## config.mk

```make
export PLATFORM = asap7
export DESIGN_NAME = fetch_sequencer
export DESIGN_NICKNAME = d
export VERILOG_FILES = /design/src/rtl/fetch_pkg.sv /design/src/rtl/fetch_timeout_counter.sv /design/src/rtl/fetch_sequencer.sv
export SDC_FILE = /design/constraint.sdc
export NUM_CORES = 1
export LEC_CHECK = 0
export BUFFER_PORTS_ARGS = -buffer_cell BUFx2_ASAP7_75t_R
export CAP_MARGIN = 20
export CORE_UTILIZATION = 56
export CORNER = BC
export CTS_BUF_LIST = BUFx8_ASAP7_75t_R BUFx16f_ASAP7_75t_R
export CTS_CLUSTER_DIAMETER = 30
export DETAILED_ROUTE_END_ITERATION = 16
export PLACE_DENSITY = 0.88
export SLEW_MARGIN = 20
export SYNTH_ARGS = -nofsm -noshare
export SYNTH_HDL_FRONTEND = slang
export SYNTH_HIERARCHICAL = 1
export SYNTH_MINIMUM_KEEP_SIZE = 0
export SYNTH_SLANG_ARGS = --single-unit
```

## constraint.sdc

```tcl
# times in ps, capacitances in fF
create_clock -name clk -period 570 [get_ports clk]
set_input_delay 0 -clock clk [delete_from_list [all_inputs] [get_ports clk]]
set_output_delay 0 -clock clk [all_outputs]
set_load 1 [all_outputs]
```

## src/rtl/fetch_pkg.sv

```systemverilog
// Shared types and defaults for the RV32I fetch sequencer.
package fetch_pkg;

    localparam int FETCH_XLEN            = 32;
    localparam int FETCH_TIMEOUT_CYCLES  = 255;

    typedef enum logic [2:0] {
        ST_IDLE   = 3'd0,
        ST_REQ    = 3'd1,
        ST_WAIT   = 3'd2,
        ST_HOLD   = 3'd3,
        ST_HALTED = 3'd4
    } fetch_state_e;

endpackage

```

## src/rtl/fetch_timeout_counter.sv

```systemverilog
// Down-counting imem response timer; expired marks the last allowed WAIT cycle.
module fetch_timeout_counter #(
    parameter int TIMEOUT_CYCLES = fetch_pkg::FETCH_TIMEOUT_CYCLES
) (
    input  logic clk,
    input  logic reset,
    input  logic clear,
    input  logic enable,
    output logic expired
);

    localparam int CW = $clog2(TIMEOUT_CYCLES + 1);
    localparam logic [CW-1:0] LOAD_VAL = CW'(TIMEOUT_CYCLES);

    logic [CW-1:0] cnt_q;
    logic [CW-1:0] cnt_d;

    always_comb begin
        cnt_d = cnt_q;
        if (clear) begin
            cnt_d = LOAD_VAL;
        end else if (enable && (cnt_q != '0)) begin
            cnt_d = cnt_q - CW'(1);
        end
    end

    always_ff @(posedge clk) begin
        if (!reset) begin
            cnt_q <= '0;
        end else begin
            cnt_q <= cnt_d;
        end
    end

    // A count of one means this enabled cycle is the TIMEOUT_CYCLES-th one.
    assign expired = enable && (cnt_q == CW'(1));

endmodule

```

## src/rtl/fetch_sequencer.sv

```systemverilog
// Fetch sequencer: drives PC updates, one outstanding imem fetch, and the decode handshake.
//
//  state     | meaning
//  ----------+-----------------------------------------------------------
//  ST_IDLE   | one cycle after reset, nothing asserted
//  ST_REQ    | presenting a fetch request at pc
//  ST_WAIT   | request accepted, waiting for imem_rvalid (timed)
//  ST_HOLD   | instruction held for decode until instr_ready or redirect
//  ST_HALTED | halt or timeout; only reset leaves
module fetch_sequencer
    import fetch_pkg::*;
#(
    parameter int XLEN           = FETCH_XLEN,
    parameter int TIMEOUT_CYCLES = FETCH_TIMEOUT_CYCLES
) (
    input  logic            clk,
    input  logic            reset,
    input  logic [XLEN-1:0] pc,
    output logic            pc_enable,
    output logic            pc_jump,
    output logic [XLEN-1:0] pc_jump_address,
    output logic            imem_req_valid,
    input  logic            imem_req_ready,
    input  logic            imem_rvalid,
    input  logic [XLEN-1:0] imem_rdata,
    output logic            instr_valid,
    input  logic            instr_ready,
    output logic [XLEN-1:0] instr,
    output logic [XLEN-1:0] instr_pc,
    input  logic            redirect_valid,
    input  logic [XLEN-1:0] redirect_addr,
    input  logic            halt_req,
    output logic            halted,
    output logic            fetch_fault
);

    localparam logic [XLEN-1:0] ALIGN_MASK = ~XLEN'(3);

    fetch_state_e    state_q, state_d;
    logic            instr_valid_q, instr_valid_d;
    logic [XLEN-1:0] instr_q, instr_d;
    logic [XLEN-1:0] instr_pc_q, instr_pc_d;
    logic            halted_q, halted_d;
    logic            fetch_fault_q, fetch_fault_d;
    logic            kill_q, kill_d;
    logic [XLEN-1:0] pending_q, pending_d;
    logic            halt_seen_q, halt_seen_d;

    logic            tmr_clear;
    logic            tmr_enable;
    logic            tmr_expired;
    logic [XLEN-1:0] redirect_tgt;

    assign redirect_tgt = redirect_addr & ALIGN_MASK;

    fetch_timeout_counter #(
        .TIMEOUT_CYCLES(TIMEOUT_CYCLES)
    ) u_timeout (
        .clk    (clk),
        .reset  (reset),
        .clear  (tmr_clear),
        .enable (tmr_enable),
        .expired(tmr_expired)
    );

    always_comb begin
        state_d         = state_q;
        instr_valid_d   = instr_valid_q;
        instr_d         = instr_q;
        instr_pc_d      = instr_pc_q;
        halted_d        = halted_q;
        fetch_fault_d   = fetch_fault_q;
        kill_d          = kill_q;
        pending_d       = pending_q;
        halt_seen_d     = halt_seen_q | halt_req;
        pc_enable       = 1'b0;
        pc_jump         = 1'b0;
        pc_jump_address = '0;
        imem_req_valid  = 1'b0;
        tmr_clear       = 1'b0;
        tmr_enable      = 1'b0;

        unique case (state_q)
            ST_IDLE: begin
                state_d = ST_REQ;
            end
            ST_REQ: begin
                if (redirect_valid) begin
                    pc_enable       = 1'b1;
                    pc_jump         = 1'b1;
                    pc_jump_address = redirect_tgt;
                end else if (halt_seen_d) begin
                    // Request withheld so no fetch is left dangling in imem.
                    state_d  = ST_HALTED;
                    halted_d = 1'b1;
                end else begin
                    imem_req_valid = 1'b1;
                    if (imem_req_ready) begin
                        state_d   = ST_WAIT;
                        tmr_clear = 1'b1;
                    end
                end
            end
            ST_WAIT: begin
                tmr_enable = 1'b1;
                if (imem_rvalid) begin
                    state_d   = ST_REQ;
                    kill_d    = 1'b0;
                    pc_enable = 1'b1;
                    if (redirect_valid) begin
                        pc_jump         = 1'b1;
                        pc_jump_address = redirect_tgt;
                    end else if (kill_q) begin
                        pc_jump         = 1'b1;
                        pc_jump_address = pending_q;
                    end else begin
                        state_d       = ST_HOLD;
                        instr_d       = imem_rdata;
                        instr_pc_d    = pc;
                        instr_valid_d = 1'b1;
                    end
                end else if (tmr_expired) begin
                    state_d       = ST_HALTED;
                    fetch_fault_d = 1'b1;
                    halted_d      = 1'b1;
                end else if (redirect_valid) begin
                    kill_d    = 1'b1;
                    pending_d = redirect_tgt;
                end
            end
            ST_HOLD: begin
                if (redirect_valid) begin
                    state_d         = ST_REQ;
                    instr_valid_d   = 1'b0;
                    pc_enable       = 1'b1;
                    pc_jump         = 1'b1;
                    pc_jump_address = redirect_tgt;
                end else if (instr_ready) begin
                    state_d       = ST_REQ;
                    instr_valid_d = 1'b0;
                end
            end
            ST_HALTED: begin
                state_d = ST_HALTED;
            end
            default: begin
                state_d = ST_IDLE;
            end
        endcase
    end

    always_ff @(posedge clk) begin
        if (!reset) begin
            state_q       <= ST_IDLE;
            instr_valid_q <= 1'b0;
            instr_q       <= '0;
            instr_pc_q    <= '0;
            halted_q      <= 1'b0;
            fetch_fault_q <= 1'b0;
            kill_q        <= 1'b0;
            pending_q     <= '0;
            halt_seen_q   <= 1'b0;
        end else begin
            state_q       <= state_d;
            instr_valid_q <= instr_valid_d;
            instr_q       <= instr_d;
            instr_pc_q    <= instr_pc_d;
            halted_q      <= halted_d;
            fetch_fault_q <= fetch_fault_d;
            kill_q        <= kill_d;
            pending_q     <= pending_d;
            halt_seen_q   <= halt_seen_d;
        end
    end

    assign instr_valid = instr_valid_q;
    assign instr       = instr_q;
    assign instr_pc    = instr_pc_q;
    assign halted      = halted_q;
    assign fetch_fault = fetch_fault_q;

endmodule

```

==> results of run 1 <==
sequential cells by signal, summed over array words and instances (netlist names), 3 cells and up:
name	cells
instr	32
instr_pc	32
pending_q	30
u_timeout/cnt_q	8
state_q	3
placed cells by master, fill, tap and decap left out, drive strengths merged:
master / synthesis / routed
AND4: 6 / 6
OR3: 3 / 3
AO221: 1 / 1
NAND2: 67 / 67
OA31: 3 / 3
AO22: 1 / 1
OA21: 13 / 13
OR4: 1 / 1
TIELO: 1 / 2
AOI21: 7 / 7
AO21: 72 / 72
OAI21: 2 / 2
AND5: 2 / 2
AOI211: 1 / 1
NOR2: 3 / 3
DFFHQN: 110 / 110
AND3: 8 / 8
AND2: 5 / 5
OR5: 1 / 1
OA211: 129 / 129
INV: 84 / 88
NAND3: 1 / 1
BUF: 57 / 429
worst register-to-register path: stages (launching register included):
cell and delay (ps):
DFFHQNx1 60, INVx3 18, AND3x1 18, BUFx3 49, NAND2x1 41, BUFx3 58
OA211x2 41, BUFx2 14
layout make-up:
class                           count  area (µm²)
Clock buffer                       12        2.39
Multi-Input combinational cell    326        33.8
Inverter                           84        3.78
Clock inverter                      4       0.277
Tap cell                           84        2.45
Timing Repair Buffer              417        30.9
Tie cell                            2      0.0875
Fill cell                         495        24.7
Sequential cell                   110        32.1
routing by layer:
layer,global-route usage,wire [µm],vias to the layer above
M7,0,0,-
M4,0.0464,246,144
M5,0.0567,137,0
M3,0.274,1110,641
M6,0,0,0
M2,0.262,674,3785
M1,-,-,2737
kinds of logic after synthesis:
group           after synthesis
buf+inv                     141
other cells                   1
flops                       110
compound gates              229
simple gates                 97
path summary, 6_finish.rpt:
check	to	from	cells past startpoint
max reg2reg	instr[27]	state_q[1]	7
min	instr_pc[11]	pc[11]	4
min reg2reg	fetch_fault	fetch_fault	2
max	instr[27]	state_q[1]	7
repair_timing:
| action | 4_1_cts | 5_1_grt |
|---|---|---|
| hold buffers | 166 | 46 |
| setup endpoints to repair | 0 | 0 |
| hold endpoints to repair | 97 | 28 |
per-stage QoR:
stage	total power [mW]	setup slack (ps)	utilization
final	0.652	264	0.811
after global routing	0.664	253	0.811
after detailed placement	0.407	259	0.667
after floorplan	0.382	321	-
after CTS	0.640	275	0.780
after global placement	0.406	263	0.667
report_power, final:
| group | internal, mW | total, mW | switching [mW] | leakage (nW) |
|---|---|---|---|---|
| Combinational | 0.0702 | 0.123 | 0.0529 | 51.1 |
| Sequential | 0.303 | 0.310 | 0.00767 | 18.1 |
| Clock | 0.114 | 0.219 | 0.104 | 2.35 |
==> reports/summary.txt, run 1 <==
run status: complete, but fails checks
failing checks: hold timing
antenna cells: 0
crit path cell chain: INVx3 -> AND3x1 -> BUFx3 -> NAND2x1 -> BUFx3 -> OA211x2 -> BUFx2
FF-to-FF setup slack: 264 ps
routed wire length: 2170 µm
CTS tree: done
Area Growth Syn to Fin: 41.2%
post-layout min period: 306 ps
post-synthesis xor/xnor area fraction: 0
number of CTS-inserted buffers: 9
largest net degree at the start of global routing: 111
Fin. Hold Viols: 1
Design Area, Final: 106 µm²
Slew Limit Headroom: 0.313
total core area: 130 µm²
Post-route DRC: 0
placed insts: 809
DP Area: 87.0 µm²
non-filler cells, final: 1,039
Avg Vias per Cell: 7.03
Crit path max-delay family: buffers and inverters
Final Skew: 4.34 ps
Max-cap violations: 0
fmax: 3270 MHz
post-synthesis compound-gate area fraction: 0.332
DR iter-0 viols: 219
post-synthesis adder-cell area fraction: 0
PostCTS Resize Cnt: 0
crit end category: flip-flop
VDD IR max: 2.72 mV
Yosys cell types: 32
Worst Path Class, Setup: flip-flop to flip-flop
port buffer count: 200
Root Driver: BUFx8
CP bufs+invs: 4
startpoint types: flip-flop
# H-tree levels: 3
IO Pins: 205
WL/cell: 2.09 µm
Ys Warns: 33
Mapped Area: 74.9 µm²
CTS clk-pin slew, worst paths: 17 ps
Worst Tran Pin Value: 220 ps
post-synthesis simple-gate area fraction: 0.120
GRT Overall Usage: 0.131
drt first pass iters: 4
setup_tns: 0 ps
leading cell type by number of instances after synthesis: OA211x2
Vias: 7,307
# Post-CTS Setup Buffers: 0
WP data arrival: 341 ps
crit path max fanout: 71
worst skew pair latency: 44 ps
register area share after synthesis: 0.428
Power Density: 6170 nW/µm²
HP Class: input port to flip-flop
initial cell density of the core: 0.574
vias in the first global route: 6,583
Lkg Pwr: 71.6 nW
Slew Limit Fails: 0
die area: 184 µm²
share of the synthesized area in the top cell type: 0.428
unrepaired setup endpoints after global routing: false
top post-synthesis cells by area: DFFHQNx1, OA211x2, AO21x1, NAND2x1, INVx1
clock sink total: 110
layout cell share with drive strength beyond 1: 0.618
WP data required: 605 ps
fraction of registers with async set or reset after synthesis: 0
fin nets: 1,053
FF+latch count, synth: 110
final-report setup violation count: 0
Mean Syn Cell Area: 0.130 µm²
most frequent cells after synthesis: OA211x2, DFFHQNx1, INVx1, AO21x1, NAND2x1
largest family of logic cells by synthesized area: compound AO/OA/AOI/OAI gates
Mapped Cells: 578
DIE HEIGHT: 13.6 µm
Yosys top cell by area: DFFHQNx1
CP most frequent cell: BUFx3
Min Hold Slack: -0.0526 ps
floorplan row count: 42
Post-synth top flop: DFFHQNx1
GR Overflow Total: 0
Crit-path slowest cell: DFFHQNx1
CTS max path bufs: 2
max incr delay on CP: 60 ps
gpl congestion: 0.578
Post-DRT Antenna Nets: 0
Final period util: 0.536
first-pass GRT wire length: 3120 µm
die width: 13.6 µm
DP Wirelength: 1160 µm
(Power assumes the default switching activity.)
==> run 2, diff against run 1 <==
- ABC_AREA: default -> 1
- CORE_UTILIZATION: 56 -> 47
- PLACE_DENSITY: 0.88 -> 0.78
- clock period: 570 -> 245 ps (I/O delays scaled with it)
==> reports/summary.txt, run 2 <==
crit end category: output pin
startpoint types: flip-flop
Ys Warns: 33
# H-tree levels: 3
worst skew pair latency: 42 ps
Yosys top cell by area: DFFHQNx1
non-filler cells, final: 1,200
routed wire length: 2030 µm
DP Area: 94.6 µm²
leading cell type by number of instances after synthesis: AOI21x1
WL/cell: 1.70 µm
most frequent cells after synthesis: AOI21x1, DFFHQNx1, INVx1, OA21x2, NOR2x1
fin nets: 1,202
Final Util: 0.701
post-synthesis xor/xnor area fraction: 0
floorplan row count: 48
Area Growth Syn to Fin: 47.0%
Root Driver: BUFx8
post-layout min period: 244 ps
GR Overflow Total: 0
CTS max path bufs: 2
Slew Limit Fails: 0
layout cell share with drive strength beyond 1: 0.563
Design Area, Final: 119 µm²
Lkg Pwr: 75.9 nW
register area share after synthesis: 0.397
DR iter-0 viols: 136
Final period util: 0.995
fraction of registers with async set or reset after synthesis: 0
crit path max fanout: 32
drt first pass iters: 4
antenna cells: 0
WP data required: 245 ps
Avg Vias per Cell: 6.12
post-synthesis compound-gate area fraction: 0.341
Vias: 7,349
total core area: 169 µm²
VDD IR max: 5.43 mV
most frequent cells in the layout: BUFx2, AOI21x1, DFFHQNx1
Post-route DRC: 0
largest family of logic cells by synthesized area: compound AO/OA/AOI/OAI gates
Fin. Hold Viols: 0
CTS tree: done
run status: finished clean
Max-cap violations: 0
Final Skew: 2.88 ps
GRT Overall Usage: 0.0992
Slew Limit Headroom: 0.425
die area: 228 µm²
final-report setup violation count: 0
WP data arrival: 244 ps
DIE HEIGHT: 15.1 µm
Mean Syn Cell Area: 0.130 µm²
Post-synth top flop: DFFHQNx1
share of the synthesized area in the top cell type: 0.397
DP Wirelength: 1270 µm
HP Class: input port to flip-flop
most common cell after layout, fill and taps aside: BUFx2
Mapped Cells: 620
post-synthesis simple-gate area fraction: 0.143
Min Hold Slack: 1.54 ps
Mapped Area: 80.7 µm²
crit path cell chain: INVx4 -> BUFx3 -> AND4x2 -> AO21x1 -> BUFx3 -> AND3x1 -> BUFx2
largest net degree at the start of global routing: 61
post-synthesis adder-cell area fraction: 0
Crit-path slowest cell: DFFHQNx2
max incr delay on CP: 48 ps
vias in the first global route: 6,777
first-pass GRT wire length: 3010 µm
Power Density: 12,500 nW/µm²
Yosys cell types: 29
fmax: 4100 MHz
die width: 15.1 µm
CTS clk-pin slew, worst paths: 15 ps
gpl congestion: 0.570
placed insts: 886
setup_tns: 0 ps
clock sink total: 110
unrepaired setup endpoints after global routing: true
initial cell density of the core: 0.477
FF+latch count, synth: 110
Worst Path Class, Setup: flip-flop to output pin
number of CTS-inserted buffers: 9
Post-DRT Antenna Nets: 0
port buffer count: 200
IO Pins: 205
top post-synthesis cells by area: DFFHQNx1, AOI21x1, OA21x2, OAI21x1, NOR2x1
Worst Tran Pin Value: 184 ps
CP most frequent cell: BUFx3
-- run 2: cell types whose count changed in the layout (fill, tap and decap cells not counted), sizes merged, moves of 43 or more --
cell | previous run | this run
AOI21 | 7 | 112
BUF | 429 | 525
NAND2 | 67 | 24
NOR2 | 3 | 48
OA21 | 13 | 70
OA211 | 129 | 0
-- run 2: final timing paths --
kind                   from             endpoint  slack (ps)  depth (start not counted)
min          redirect_valid               kill_q           2                          5
max              state_q[1]  pc_jump_address[29]           1                          7
min reg2reg          halted               halted          37                          1
max reg2reg      state_q[1]        pending_q[22]           6                         10
-- run 2: per-layer routing --
metal | global-route usage | part of all wire | up-vias | wire, µm
M1 | - | - | 2985 | -
M2 | 0.184 | 0.32 | 3819 | 646
M3 | 0.225 | 0.56 | 401 | 1140
M4 | 0.0298 | 0.070 | 144 | 143
M5 | 0.0386 | 0.054 | 0 | 109
M6 | 0 | 0 | 0 | 0
M7 | 0 | 0 | - | 0
-- run 2: critical path, delay by kind of cell, from the launching register on --
kind,cells,cell delay (ps)
compound gates,1,13
buf+inv,4,67
flops,1,48
simple gates,2,58
-- run 2: cell type report --
cell class / instances / area, µm²
Clock buffer: 9 / 1.57
Tie cell: 2 / 0.0875
Multi-Input combinational cell: 374 / 39.2
Fill cell: 745 / 50.7
Timing Repair Buffer: 516 / 38.5
Clock inverter: 7 / 0.510
Sequential cell: 110 / 32.1
Tap cell: 96 / 2.80
Inverter: 86 / 3.88
-- run 2: where the power goes --
part / total [mW] / switching (mW) / internal [mW] / leakage (nW)
Sequential: 0.719 / 0.0146 / 0.704 / 18.2
Combinational: 0.343 / 0.168 / 0.175 / 56.0
Clock: 0.418 / 0.237 / 0.181 / 1.71
-- run 2: per-stage QoR --
stage	setup slack, ps	power (mW)
3_5_place_dp	16.2	0.995
4_1_cts	7.59	1.44
5_1_grt	-4.93	1.52
3_3_place_gp	16.6	0.991
2_1_floorplan	2.45	0.927
6_report	1.30	1.48
-- run 2: kinds of logic (layout without fill, tap and decap cells) --
logic type | count (synthesis) | in the layout
buffers and inverters | 135 | 618
flip-flops | 110 | 110
other | 1 | 2
AO/OA/AOI/OAI | 253 | 253
AND/OR/NAND/NOR | 121 | 121
-- run 2: timing repair --
| item | 4_1_cts | 5_1_grt |
|---|---|---|
| setup endpoints to repair | 0 | 1 |
| hold buffers | 183 | 107 |
| gates resized for setup | 0 | 0 |
| setup buffers | 0 | 8 |
| endpoints found under the hold margin | 106 | 45 |
